File: src/rtl/hazard_ctrl.sv
// -----------------------------------------------------------------------------
// hazard_ctrl
//
// Hazard controller for the in-order 5-stage RISC-V pipeline. It drives the
// stall and synchronous-clear inputs of the D/E/M/W pipeline registers and
// the operand-forwarding selects of the execute stage. It sequences load-use
// bubbles, branch/jump squashes, multi-cycle execute operations (mul/div,
// with a timeout abort) and data-memory wait states.
//
// Parameters
//   MC_TIMEOUT : max cycles a multi-cycle op may occupy E (>= 2)
//
// Ports
//   clk, rst_n                  : clock, asynchronous active-low reset
//   ad1d, ad2d                  : decode-stage source registers
//   ad1e, ad2e, rde             : execute-stage sources / destination
//   regWrte, resltSrce          : execute-stage writeback controls (01 = load)
//   pcSrce                      : branch taken / jump resolved in E
//   mcStarte, mcDone            : multi-cycle op in E / result valid
//   rdm, regWrtm, memReqm       : memory-stage destination, write, request
//   dmemRdy                     : data memory ready
//   rdw, regWrtw                : writeback-stage destination and write
//   stallF/D/E/M                : hold PC and D/E/M pipeline registers
//   flushD/E/M/W                : synchronous clear of D/E/M/W registers
//   fwdAe, fwdBe                : forward select (00 RF, 01 W, 10 M)
//   mcErr                       : sticky multi-cycle timeout flag
//   stallCnt                    : stall-cycle counter
//
// Optional feature
//   HAZARD_PERF_CNT_EN : when defined, stallCnt counts cycles with stallF=1;
//                        otherwise stallCnt is tied to 0 and no flops exist.
// -----------------------------------------------------------------------------
module hazard_ctrl #(
    parameter int MC_TIMEOUT = 64
) (
    input  logic        clk,
    input  logic        rst_n,
    input  logic [4:0]  ad1d,
    input  logic [4:0]  ad2d,
    input  logic [4:0]  ad1e,
    input  logic [4:0]  ad2e,
    input  logic [4:0]  rde,
    input  logic        regWrte,
    input  logic [1:0]  resltSrce,
    input  logic        pcSrce,
    input  logic        mcStarte,
    input  logic        mcDone,
    input  logic [4:0]  rdm,
    input  logic        regWrtm,
    input  logic        memReqm,
    input  logic        dmemRdy,
    input  logic [4:0]  rdw,
    input  logic        regWrtw,
    output logic        stallF,
    output logic        stallD,
    output logic        stallE,
    output logic        stallM,
    output logic        flushD,
    output logic        flushE,
    output logic        flushM,
    output logic        flushW,
    output logic [1:0]  fwdAe,
    output logic [1:0]  fwdBe,
    output logic        mcErr,
    output logic [31:0] stallCnt
);

    localparam int CW = $clog2(MC_TIMEOUT);

    typedef enum logic [1:0] {
        RUN    = 2'd0,
        MCWAIT = 2'd1,
        ABORT  = 2'd2
    } state_e;

    state_e          state_q, state_d;
    logic [CW-1:0]   cnt_q, cnt_d;
    logic            mc_err_q, mc_err_d;
    logic            load_use;
    logic            mem_wait;

    // Memory stage has priority over writeback: it holds the younger result.
    function automatic logic [1:0] fwd_sel(input logic [4:0] src,
                                           input logic [4:0] rd_m, input logic wr_m,
                                           input logic [4:0] rd_w, input logic wr_w);
        if (wr_m && rd_m != 5'd0 && rd_m == src)      return 2'b10;
        else if (wr_w && rd_w != 5'd0 && rd_w == src) return 2'b01;
        else                                          return 2'b00;
    endfunction

    assign fwdAe = fwd_sel(ad1e, rdm, regWrtm, rdw, regWrtw);
    assign fwdBe = fwd_sel(ad2e, rdm, regWrtm, rdw, regWrtw);

    // regWrte is implied by a load; only the result source marks the hazard.
    assign load_use = (resltSrce == 2'b01) && (rde != 5'd0) &&
                      ((rde == ad1d) || (rde == ad2d));
    assign mem_wait = memReqm && !dmemRdy;

    always_comb begin
        // NOTE: every output and next-state gets a default first so that no
        // path through the branches below can leave a latch behind.
        stallF   = 1'b0;
        stallD   = 1'b0;
        stallE   = 1'b0;
        stallM   = 1'b0;
        flushD   = 1'b0;
        flushE   = 1'b0;
        flushM   = 1'b0;
        flushW   = 1'b0;
        state_d  = state_q;
        cnt_d    = cnt_q;
        mc_err_d = mc_err_q;

        if (!rst_n) begin
            // Load bubbles into every pipeline register while in reset.
            flushD = 1'b1;
            flushE = 1'b1;
            flushM = 1'b1;
            flushW = 1'b1;
        end else if (mem_wait) begin
            // Freeze the whole pipe; state and timeout counter hold.
            stallF = 1'b1;
            stallD = 1'b1;
            stallE = 1'b1;
            stallM = 1'b1;
            flushW = 1'b1;
        end else begin
            unique case (state_q)
                RUN: begin
                    if (pcSrce) begin
                        flushD = 1'b1;
                        flushE = 1'b1;
                    end else if (load_use) begin
                        stallF = 1'b1;
                        stallD = 1'b1;
                        flushE = 1'b1;
                    end else if (mcStarte && !mcDone) begin
                        stallF  = 1'b1;
                        stallD  = 1'b1;
                        stallE  = 1'b1;
                        flushM  = 1'b1;
                        cnt_d   = '0;
                        state_d = MCWAIT;
                    end
                end
                MCWAIT: begin
                    if (mcDone) begin
                        state_d = RUN;
                    end else if (cnt_q == CW'(MC_TIMEOUT - 1)) begin
                        // Release E so ABORT can clear the hung op next cycle.
                        stallF   = 1'b1;
                        stallD   = 1'b1;
                        flushM   = 1'b1;
                        mc_err_d = 1'b1;
                        state_d  = ABORT;
                    end else begin
                        stallF = 1'b1;
                        stallD = 1'b1;
                        stallE = 1'b1;
                        flushM = 1'b1;
                        cnt_d  = cnt_q + CW'(1);
                    end
                end
                ABORT: begin
                    flushE  = 1'b1;
                    state_d = RUN;
                end
                default: state_d = RUN;
            endcase
        end
    end

    // NOTE: the asynchronous reset returns the FSM to RUN the moment rst_n
    // falls; state uses non-blocking assignments so all flops update together.
    always_ff @(posedge clk or negedge rst_n) begin
        if (!rst_n) begin
            state_q  <= RUN;
            cnt_q    <= '0;
            mc_err_q <= 1'b0;
        end else begin
            state_q  <= state_d;
            cnt_q    <= cnt_d;
            mc_err_q <= mc_err_d;
        end
    end

    assign mcErr = mc_err_q;

`ifdef HAZARD_PERF_CNT_EN
    logic [31:0] stall_cnt_q;

    always_ff @(posedge clk or negedge rst_n) begin
        if (!rst_n)      stall_cnt_q <= '0;
        else if (stallF) stall_cnt_q <= stall_cnt_q + 32'd1;
    end

    assign stallCnt = stall_cnt_q;
`else
    assign stallCnt = 32'd0;
`endif

endmodule
File: config.mk
export PLATFORM = asap7
export DESIGN_NAME = hazard_ctrl
export DESIGN_NICKNAME = d
export VERILOG_FILES = /design/src/rtl/hazard_ctrl.sv
export SDC_FILE = /design/constraint.sdc
export NUM_CORES = 1
export LEC_CHECK = 0
export ABC_CLOCK_PERIOD_IN_PS = 460
export BUFFER_PORTS_ARGS = -buffer_cell BUFx4_ASAP7_75t_R
export CORE_MARGIN = 1.5
export CORE_UTILIZATION = 49
export CORNER = BC
export CTS_CLUSTER_SIZE = 28
export DETAILED_ROUTE_END_ITERATION = 8
export GPL_TIMING_DRIVEN = 0
export PLACE_DENSITY = 0.87
export SYNTH_ARGS = -nofsm -noshare
export SYNTH_HDL_FRONTEND = slang
export SYNTH_SLANG_ARGS = --single-unit
File: constraint.sdc
# times in ps, capacitances in fF
create_clock -name clk -period 460 [get_ports clk]
set_input_delay 23 -clock clk [delete_from_list [all_inputs] [get_ports clk]]
set_output_delay 23 -clock clk [all_outputs]
set_load 0.5 [all_outputs]
==> results of run 1 <==
==> final cells by class <==
type	instances	share of cell area, %
buffer	37	10.2
multi-input combinational	106	43.4
clock buffer	4	1.01
inverter	13	2.12
tie	41	6.21
tap	44	4.44
timing repair buffer	59	20.8
sequential	9	11.8
==> kinds of logic (layout without fill, tap and decap cells) <==
| family | count (synthesis) | after routing |
|---|---|---|
| simple gates | 52 | 52 |
| buf+inv | 50 | 113 |
| xor+xnor | 30 | 30 |
| compound gates | 24 | 24 |
| flops | 9 | 9 |
| other cells | 2 | 41 |
==> cells in the mapped netlist, drive strengths merged <==
library cell / n / share of area [%]
OR4: 5 / 2.7
OA22: 1 / 0.74
INV: 13 / 3.1
AOI22: 1 / 0.74
BUF: 37 / 15
OR3: 4 / 2.2
OA211: 1 / 0.60
NAND2: 11 / 5.2
TIEHI: 1 / 0.22
TIELO: 1 / 0.22
DFFASRHQN: 9 / 17
XNOR2: 30 / 25
OA21: 6 / 3.1
NOR2: 9 / 4.3
OAI21: 6 / 3.6
AO21: 7 / 3.3
AND3: 11 / 4.9
AND4: 2 / 1.0
AO221: 1 / 0.74
AND5: 4 / 2.4
OR5: 2 / 1.3
OAI22: 1 / 0.74
AND2: 4 / 1.8
==> power by group <==
part	internal [mW]	switching (mW)
logic	0.0541	0.0313
registers	0.0339	0.00915
clock network	0.0115	0.0103
total	0.0994	0.0508
==> path summary, 6_finish.rpt <==
path | slack [ps] | startpoint | end | cells past startpoint
setup / recovery | 238 | cnt_q[0]$_DFFE_PN0P_ | stallE | 6
hold / removal | 4 | rst_n | cnt_q[3]$_DFFE_PN0P_ | 2
setup reg to reg | 246 | state_q[1]$_DFFE_PN0P_ | cnt_q[4]$_DFFE_PN0P_ | 8
hold reg to reg | 38 | mcErr$_DFFE_PN0P_ | mcErr$_DFFE_PN0P_ | 1
max in group asynchronous | 444 | rst_n | cnt_q[5]$_DFFE_PN0P_ | 2
min in group clk | 35 | mcDone | mcErr$_DFFE_PN0P_ | 4
==> metrics by stage <==
step / setup WS, ps / instances
finish: 238 / 313
CTS: 238 / 313
global route: 232 / 313
detailed placement: 247 / 308
floorplan: 255 / 206
global placement: 249 / 308
==> metal layers <==
layer  wire length [um]  track usage, %
M7                    0               0
M6                    0               0
M5                   46            4.05
M4                   81            6.10
M3                  204            12.3
M2                  134            10.3
==> critical path, delay by kind of cell, from the launching register on <==
family	cells	cell delay, ps
compound gates	2	29
buf+inv	2	35
flops	1	43
simple gates	2	62
==> state kept, by name, indices dropped and copies added, names as in the netlist <==
signal,flops
cnt_q,6
state_q,2
mcErr,1
==> cells in the final DEF (no fill, tap or decap), types with 2 or more instances in the layout <==
| cell | synthesis | routed |
|---|---|---|
| BUFx6f_ASAP7_75t_R | 2 | 2 |
| OR4x1_ASAP7_75t_R | 4 | 4 |
| TIELOx1_ASAP7_75t_R | 1 | 32 |
| OAI21x1_ASAP7_75t_R | 6 | 6 |
| AND3x1_ASAP7_75t_R | 11 | 11 |
| BUFx4_ASAP7_75t_R | 0 | 58 |
| NOR2x1_ASAP7_75t_R | 8 | 8 |
| OR3x4_ASAP7_75t_R | 2 | 2 |
| AO21x2_ASAP7_75t_R | 3 | 3 |
| DFFASRHQNx1_ASAP7_75t_R | 9 | 9 |
| INVx1_ASAP7_75t_R | 10 | 10 |
| XNOR2x2_ASAP7_75t_R | 30 | 30 |
| INVx2_ASAP7_75t_R | 3 | 3 |
| OR3x1_ASAP7_75t_R | 2 | 2 |
| TIEHIx1_ASAP7_75t_R | 1 | 9 |
| AO21x1_ASAP7_75t_R | 4 | 4 |
| AND5x1_ASAP7_75t_R | 4 | 4 |
| NAND2x1_ASAP7_75t_R | 10 | 10 |
| OA21x2_ASAP7_75t_R | 6 | 6 |
| AND4x1_ASAP7_75t_R | 2 | 2 |
| AND2x2_ASAP7_75t_R | 4 | 4 |
| BUFx2_ASAP7_75t_R | 34 | 39 |
==> Flow_metrics.wiki, run 1 <==
{| class="wikitable"
! Metric !! Value
|-
| Number of setup violations in the final report || 0
|-
| Worst-path maximum fanout || 8
|-
| Maximum clock skew at final layout || between 1 and 1.5 ps
|-
| Portion of the post-synthesis area used by sequential elements || 17.4%
|-
| Total power consumption of the routed design || 150 uW
|-
| Via count of the first global-routing pass || approximately 1,700
|-
| Detailed-route vias per instance || 5.22
|-
| Buffer depth of the longest clock path || 2
|-
| Clock tree from TritonCTS || done
|-
| Post-synthesis compound-gate area fraction || 13.6%
|-
| Area share of xor/xnor cells in the synthesized design || 24.6%
|-
| Maximum operating frequency || around 4500 MHz
|-
| Number of different library cells in the post-synthesis netlist || 32
|-
| Io pins || 92
|-
| Global route overflow || 0
|-
| Number of warnings printed during yosys synthesis || 1
|-
| Area occupied by registers || between 3 and 4 um2
|-
| Netlist area before placement || 19.6 um2
|-
| Fraction of final layout cells sized beyond drive strength 1 || between 50% and 60%
|-
| Post-synthesis average cell area || 0.117 um2
|-
| Total global-route track usage || 6.55%
|-
| Post-cts sizing count || 0
|-
| Initial Utilization || between 50% and 60%
|-
| Leakage component of the power || a little under 20 nW
|-
| Wire length of the first global-routing pass || 742 um
|-
| Final Wtd Congestion || ~0.53
|-
| DRC violation total after the first TritonRoute iteration || 3
|-
| Wirelength per Cell || 1.49 um
|-
| Final clock period utilization by the worst path || 48.3%
|-
| Run status || completed
|-
| Total power per unit cell area || roughly 5200 nW/um2
|-
| Setup TNS || 0 ps
|-
| Root buf cell || BUFx2_ASAP7_75t_R
|-
| Post-CTS Setup Inserts || 0
|-
| Net count of the finished layout || ~320
|-
| Mapped Cells || roughly 170
|-
| Largest net degree at the start of global routing || 11
|-
| Headroom to the max-slew limit || about 85%
|-
| Slew at the pin with the worst max-slew slack || 48.4 ps
|-
| Endpoint required time on the critical path || 437 ps
|-
| Clock slew at the register clock pins of the worst setup and hold paths || between 10 and 15 ps
|-
| Area after detailed placement || roughly 29 um2
|-
| Sort of element at the end of the critical path || output pin
|-
| Via total after detailed routing || about 1,600
|-
| Class of the worst hold path || in -> async
|-
| Data arrival time of the critical path || 199 ps
|-
| Unrepaired setup endpoints after global routing || no
|-
| Time the worst path needs with I/O delays and setup || 222 ps
|-
| Slowest CP cell || OR5x2_ASAP7_75t_R
|-
| Startpoint kind of the worst setup timing path || flip-flop
|-
| Fillcell total || roughly 190
|-
| Row count || 22
|-
| Flops & latches, synth || 9
|-
| Antenna Nets Post-Route || 0
|-
| Sinks on Clock Net || 9
|-
| Input/output buffers || between 50 and 60
|-
| Count of final max-slew check failures || 0
|-
| CTS Hold Buffers Added || 1
|-
| Largest family of logic cells by synthesized area || simple AND/OR/NAND/NOR gates
|-
| Placeable core region || about 37 um2
|-
| Total clock buffers created by CTS || 3
|-
| Fin area || roughly 29 um2
|-
| Routed wire length || about 470 um
|-
| Worst Hold Slack || between 3 and 4 ps
|-
| Final hold violation count || 0
|-
| DIE HEIGHT || 9.32 um
|-
| Max-cap violations || 0
|-
| Post-synthesis adder-cell area fraction || 0%
|-
| Layout-stage area growth over the synthesis result || 47.3%
|-
| Category of the critical setup timing path || reg -> out
|-
| Worst vdd rail ir drop || between 0.0015 and 0.002 V
|-
| Final core utilization || about 78%
|-
| Worst-Skew Late Latency || around 28 ps
|-
| Total Die Area || 86.9 um2
|-
| Area of the multi-input gates || 12.5 um2
|-
| Area fraction in and, or, nand and nor cells after synthesis || roughly a quarter
|-
| DRC viols || 0
|-
| H-tree levels || 1
|-
| Number of optimization iterations in the first detailed-route pass || 2
|-
| Cell-by-cell listing of the critical path || BUFx6f > OR5x2 > NOR2x2 > OAI21x1 > OA21x2 > BUFx4
|-
| Inserted Diodes || 0
|-
| Die X-Extent || 9.32 um
|-
| Sum of net half-perimeters after detailed placement || about 450 um
|-
| Highest cell delay on the worst timing path || approximately 49 ps
|}
Note: power is estimated with default switching activity, not from simulation.
==> run 2: changes to the inputs <==
ABC_CLOCK_PERIOD_IN_PS = 180   (was 460)
CORE_UTILIZATION = 41   (was 49)
PLACE_DENSITY = 0.78   (was 0.87)
clock period = 180 ps   (was 460 ps; I/O delays follow)
==> run 2 against run 1 <==
The run now ends with negative setup slack unresolved. Clock-buffer cell count stayed put. Sequential share of layout area shrank 1.0 points. First-iteration DRC count rose to 3.3 times the previous value. Critical path depth increased by 2. Clock skew rose by 0.18 ps.
==> Flow_metrics.wiki, run 2 (synthesis results as in run 1) <==
{| class="wikitable"
! Metric !! Value
|-
| Run status || finished with violations
|-
| Failing checks || negative setup slack
|-
| Worst vdd rail ir drop || 0.00287 V
|-
| Placeable core region || ~46 um2
|-
| Via count of the first global-routing pass || about 1,700
|-
| Headroom to the max-slew limit || between 80% and 90%
|-
| Largest delay contributor family on the critical path || simple AND/OR/NAND/NOR gates
|-
| Number of setup violations in the final report || 9
|-
| Total power consumption of the routed design || 417 uW
|-
| Final setup slack of the worst path || -9.99 ps
|-
| Leakage component of the power || ~23 nW
|-
| Setup TNS || -47.5 ps
|-
| Maximum clock skew at final layout || between 1.5 and 2 ps
|-
| Net count of the finished layout || 338
|-
| Cell-by-cell listing of the critical path || INVx2 > OR3x1 > BUFx10 > OR3x1 > BUFx6f > OR4x1 > NAND2x1 > AO21x2
|-
| DRC viols || 0
|-
| H-tree levels || 1
|-
| Max-cap violations || 0
|-
| Count of final max-slew check failures || 0
|-
| Final clock period utilization by the worst path || 106%
|-
| Slew at the pin with the worst max-slew slack || ~36 ps
|-
| Die X-Extent || 9.91 um
|-
| Final hold violation count || 0
|-
| Fraction of final layout cells sized beyond drive strength 1 || between 60% and 70%
|-
| Global route overflow || 0
|-
| Clock slew at the register clock pins of the worst setup and hold paths || approximately 13 ps
|-
| Sort of element at the end of the critical path || flip-flop
|-
| Highest cell delay on the worst timing path || 46 ps
|-
| Total global-route track usage || under 10%
|-
| Register containing the most flip-flops in the final layout || cnt_q
|-
| Sinks on Clock Net || 9
|-
| Class of the worst hold path || in -> async
|-
| Wire length of the first global-routing pass || between 800 and 900 um
|-
| Root buf cell || BUFx2_ASAP7_75t_R
|-
| Final Wtd Congestion || between 0.5 and 0.6
|-
| Total power per unit cell area || roughly 13,000 nW/um2
|-
| Data arrival time of the critical path || just over 200 ps
|-
| DRC violation total after the first TritonRoute iteration || 10
|-
| Largest net degree at the start of global routing || 10
|-
| Routed wire length || roughly 500 um
|-
| Endpoint required time on the critical path || ~200 ps
|-
| Layout-stage area growth over the synthesis result || 60.9%
|-
| Detailed-route vias per instance || 5.05
|-
| Area after detailed placement || around 29 um2
|-
| Most common cell on crit path || OR3x1_ASAP7_75t_R
|-
| Sum of net half-perimeters after detailed placement || approximately 440 um
|-
| Worst-Skew Late Latency || about 30 ps
|-
| Wirelength per Cell || 1.47 um
|-
| Fin area || 31.5 um2
|-
| Initial Utilization || about 42%
|-
| Maximum operating frequency || 5260 MHz
|-
| Worst-path maximum fanout || 6
|-
| Clock tree from TritonCTS || done
|-
| Commonest non-fill, non-tap cell in the layout || BUFx4_ASAP7_75t_R
|-
| Antenna Nets Post-Route || 0
|-
| Number of optimization iterations in the first detailed-route pass || 4
|-
| Buffer depth of the longest clock path || 2
|-
| Via total after detailed routing || 1,716
|-
| Top library cells by usage in the layout, fill and taps aside || 54 x BUFx4_ASAP7_75t_R, 39 x BUFx2_ASAP7_75t_R, 32 x TIELOx1_ASAP7_75t_R, 30 x XNOR2x2_ASAP7_75t_R, 18 x BUFx3_ASAP7_75t_R
|-
| Io pins || between 90 and 100
|-
| Total clock buffers created by CTS || 3
|-
| Time the worst path needs with I/O delays and setup || roughly 190 ps
|-
| Category of the critical setup timing path || reg -> reg
|-
| Startpoint kind of the worst setup timing path || flip-flop
|-
| Input/output buffers || 58
|-
| Unrepaired setup endpoints after global routing || yes
|-
| DIE HEIGHT || between 9 and 10 um
|-
| Inserted Diodes || 0
|-
| Slowest CP cell || DFFASRHQNx1_ASAP7_75t_R
|-
| Total Die Area || 98.3 um2
|-
| Row count || 25
|-
| Crit path buf inv count || 3
|-
| Number of flip-flops in the largest register || 6
|}
run 2: timing repair:
item / CTS / global route
pin swaps: 9 / 7
endpoints found under the setup margin: 10 / 11
cloned: 0 / 0
gates resized for setup: 13 / 7
hold buffers: 2 / 0
setup buffers: 20 / 2
hold endpoints to repair: 9 / 0
run 2: power breakdown:
part	internal (mW)	total (mW)	switching, mW
logic	0.161	0.262	0.100
clock network	0.0294	0.0567	0.0274
registers	0.0865	0.0985	0.0119
total	0.277	0.417	0.139
run 2: area by class of cell:
cell class / count / area (um2)
tap: 50 / 1.46
fill: 253 / 14.8
clock buffer: 4 / 0.292
inverter: 13 / 0.627
tie: 41 / 1.79
timing repair buffer: 82 / 8.37
buffer: 35 / 2.76
multi-input combinational: 106 / 12.8
sequential: 9 / 3.41
run 2: worst min-delay path, delay by kind of cell:
family	cells	cell delay (ps)
buffers and inverters	3	48
run 2: metrics by stage:
step | setup slack, ps | cells | hold WS, ps | util [%]
final | -9.99 | 340 | 5.69 | 68.1
after detailed placement | -29.2 | 314 | 17.0 | 62.0
after global placement | -28.3 | 314 | 17.2 | 62.0
after floorplan | -22.2 | 206 | -7.90 | -
after global routing | -13.3 | 340 | 6.05 | 68.1
after CTS | -12.0 | 339 | 6.34 | 67.4
run 2: worst paths after layout:
check / from / endpoint / slack [ps] / cells after the start
max reg2reg: state_q[1]$_DFFE_PN0P_ / cnt_q[4]$_DFFE_PN0P_ / -10 / 8
max in group asynchronous: rst_n / cnt_q[0]$_DFFE_PN0P_ / 162 / 3
min reg2reg: mcErr$_DFFE_PN0P_ / mcErr$_DFFE_PN0P_ / 38 / 1
min in group clk: pcSrce / state_q[0]$_DFFE_PN0P_ / 22 / 4
max: state_q[1]$_DFFE_PN0P_ / cnt_q[4]$_DFFE_PN0P_ / -10 / 8
min: rst_n / state_q[0]$_DFFE_PN0P_ / 6 / 3
run 2: layer usage:
layer | track usage, % | up-vias | routed length (um)
M1 | - | 730 | -
M2 | 11.1 | 809 | 160
M3 | 12.0 | 127 | 224
M4 | 4.27 | 50 | 69
M5 | 4.30 | 0 | 46
M6 | 0 | 0 | 0
M7 | 0 | - | 0
==> run 3: changes to the inputs <==
CORE_ASPECT_RATIO = 0.6   (was not set)
==> run 3 against run 2 <==
Flip-flop and latch count stayed put. The flow still finishes with violations (negative setup slack). Clock power hardly changed. Power is 0.80% lower. Cell count is 4.7% lower. Clock-buffer cell count stayed put. Die area is 1.4% higher. Clock skew is 0.20 ps lower. Non-clock buffer count is 4 lower. Utilization is 1.9 points lower. Combinational power is 2% lower. Worst setup slack better by 4.1 ps.
==> Flow_metrics.wiki, run 3 (synthesis results as in run 1) <==
{| class="wikitable"
! Metric !! Value
|-
| Maximum operating frequency || approximately 5400 MHz
|-
| Clock tree from TritonCTS || done
|-
| Category of the critical setup timing path || reg -> reg
|-
| Unrepaired setup endpoints after global routing || yes
|-
| Via count of the first global-routing pass || 1,777
|-
| Post-Place Worst Slack || -28.6 ps
|-
| Switching power total || around 140 uW
|-
| Area occupied by registers || about 3.4 um2
|-
| Worst vdd rail ir drop || approximately 0.0055 V
|-
| Root buf cell || BUFx2_ASAP7_75t_R
|-
| Final hold violation count || 0
|-
| DIE HEIGHT || 8.36 um
|-
| Count of final max-slew check failures || 0
|-
| Time the worst path needs with I/O delays and setup || roughly 190 ps
|-
| Initial Utilization || ~43%
|-
| H-tree levels || 1
|-
| Worst-path maximum fanout || 5
|-
| Sinks on Clock Net || 9
|-
| Class of the worst hold path || in -> async
|-
| Antenna Nets Post-Route || 0
|-
| Leakage component of the power || 21.8 nW
|-
| Total power per unit cell area || 13,700 nW/um2
|-
| Sum of net half-perimeters after detailed placement || between 400 and 500 um
|-
| Io pins || between 90 and 100
|-
| DRC violation total after the first TritonRoute iteration || 16
|-
| Row count || 19
|-
| Fillcell total || around 280
|-
| Failing checks || negative setup slack
|-
| Internal power summed over all cells || 273 uW
|-
| Die X-Extent || about 12 um
|-
| Inserted Diodes || 0
|-
| Run status || finished with violations
|-
| DRC viols || 0
|-
| Total Die Area || between 90 and 100 um2
|-
| Clock slew at the register clock pins of the worst setup and hold paths || about 13 ps
|-
| Via total after detailed routing || approximately 1,800
|-
| Power share of the clock group || between 10% and 20%
|-
| Register containing the most flip-flops in the final layout || cnt_q
|-
| Layout-stage area growth over the synthesis result || 54.5%
|-
| Wire length of the first global-routing pass || 834 um
|-
| Global route overflow || 0
|-
| Final Wtd Congestion || 0.510
|-
| R2R cell count || 7
|-
| Total clock buffers created by CTS || 3
|-
| Fraction of final layout cells sized beyond drive strength 1 || between 60% and 70%
|-
| Number of flip-flops in the largest register || 6
|-
| Number of optimization iterations in the first detailed-route pass || 2
|-
| Top library cells by usage in the layout, fill and taps aside || 55 x BUFx4_ASAP7_75t_R, 39 x BUFx2_ASAP7_75t_R, 32 x TIELOx1_ASAP7_75t_R, 30 x XNOR2x2_ASAP7_75t_R, 18 x BUFx3_ASAP7_75t_R
|-
| Detailed-route vias per instance || between 5 and 6
|-
| Headroom to the max-slew limit || approximately 89%
|-
| Sort of element at the end of the critical path || flip-flop
|-
| Number of setup violations in the final report || 6
|-
| Endpoint required time on the critical path || about 200 ps
|-
| Worst Hold Slack || 6.73 ps
|-
| Slew at the pin with the worst max-slew slack || roughly 36 ps
|-
| Input/output buffers || 58
|-
| Final clock period utilization by the worst path || 103%
|-
| Worst-Skew Late Latency || between 20 and 30 ps
|-
| Data arrival time of the critical path || 202 ps
|-
| Wirelength per Cell || between 1.5 and 2 um
|-
| Commonest non-fill, non-tap cell in the layout || BUFx4_ASAP7_75t_R
|-
| Max-cap violations || 0
|-
| Switching share of power || between 30 and 40%
|-
| Buffer depth of the longest clock path || 2
|-
| Startpoint kind of the worst setup timing path || flip-flop
|-
| Largest net degree at the start of global routing || 10
|-
| Routed wire length || 541 um
|-
| Slack of the worst reg-to-reg path || -6 ps
|-
| Total global-route track usage || 6.61%
|-
| Net count of the finished layout || ~330
|-
| Maximum clock skew at final layout || 1.41 ps
|-
| Proportion of power drawn by combinational gates || approximately 62%
|-
| Placeable core region || approximately 46 um2
|-
| Reg power frac || 24.3%
|-
| Total power consumption of the routed design || around 410 uW
|-
| Final setup slack of the worst path || -5.92 ps
|-
| Area of the multi-input gates || ~13 um2
|}
==> run 3: changes by cell type in the layout (fill, tap and decap cells not counted), sizes merged <==
cell	delta
BUF	-4
==> run 3: per-layer routing <==
layer | up-vias | track usage (%) | part of all wire (%) | routed length, um
M7 | - | 0 | 0 | 0
M6 | 0 | 0 | 0 | 0
M1 | 722 | - | - | -
M4 | 63 | 3.03 | 12 | 65
M5 | 0 | 4.36 | 12 | 67
M2 | 860 | 13.9 | 36 | 193
M3 | 156 | 11.5 | 40 | 215
==> run 3: metrics by stage <==
| stage | instances | setup TNS, ps | utilization [%] | cell area (um2) |
|---|---|---|---|---|
| 2_1_floorplan | 206 | -64.3 | - | 21.3 |
| 3_3_place_gp | 302 | -106 | 62.0 | 28.4 |
| 3_5_place_dp | 302 | -105 | 62.0 | 28.4 |
| 4_1_cts | 321 | -66.8 | 65.6 | 30.0 |
| 5_1_grt | 324 | -42.6 | 66.2 | 30.3 |
| 6_report | 324 | -24.0 | 66.2 | 30.3 |
==> run 3: power groups by stage <==
stage / logic (mW) / registers (mW) / clock network, mW
final: 0.257 / 0.100 / 0.0565
after global routing: 0.267 / 0.102 / 0.0594
after CTS: 0.254 / 0.100 / 0.0567
after detailed placement: 0.218 / 0.111 / 0
after global placement: 0.217 / 0.111 / 0
after floorplan: 0.153 / 0.108 / 0
==> run 3: area by class of cell <==
class | instances | share of cell area (%)
timing repair buffer | 79 | 26.3
multi-input combinational | 106 | 41.6
sequential | 9 | 11.3
clock buffer | 4 | 0.963
tap | 38 | 3.66
inverter | 13 | 2.02
buffer | 34 | 8.24
tie | 41 | 5.92
==> run 3: worst max-delay path, cell delays in order (launching register included) <==
cell and delay (ps):
DFFASRHQNx1_ASAP7_75t_R 50, INVx2_ASAP7_75t_R 8, OR3x2_ASAP7_75t_R 32, OR3x2_ASAP7_75t_R 33, BUFx3_ASAP7_75t_R 16, NOR2x1_ASAP7_75t_R 7
AO21x1_ASAP7_75t_R 13, AO21x2_ASAP7_75t_R 12
==> run 3: repair_timing <==
item	CTS	global route
setup endpoints to repair	10	10
hold buffers	2	0
pin swaps	6	12
setup buffers	13	6
hold endpoints to repair	9	0
gates resized for setup	3	9
==> run 3: worst paths after layout <==
check                                  startpoint                endpoint
min in group clk                          memReqm  state_q[1]$_DFFE_PN0P_
max reg2reg                state_q[1]$_DFFE_PN0P_    cnt_q[1]$_DFFE_PN0P_
min reg2reg                     mcErr$_DFFE_PN0P_       mcErr$_DFFE_PN0P_
max                        state_q[1]$_DFFE_PN0P_    cnt_q[1]$_DFFE_PN0P_
min                                         rst_n       mcErr$_DFFE_PN0P_
max in group asynchronous                   rst_n    cnt_q[5]$_DFFE_PN0P_
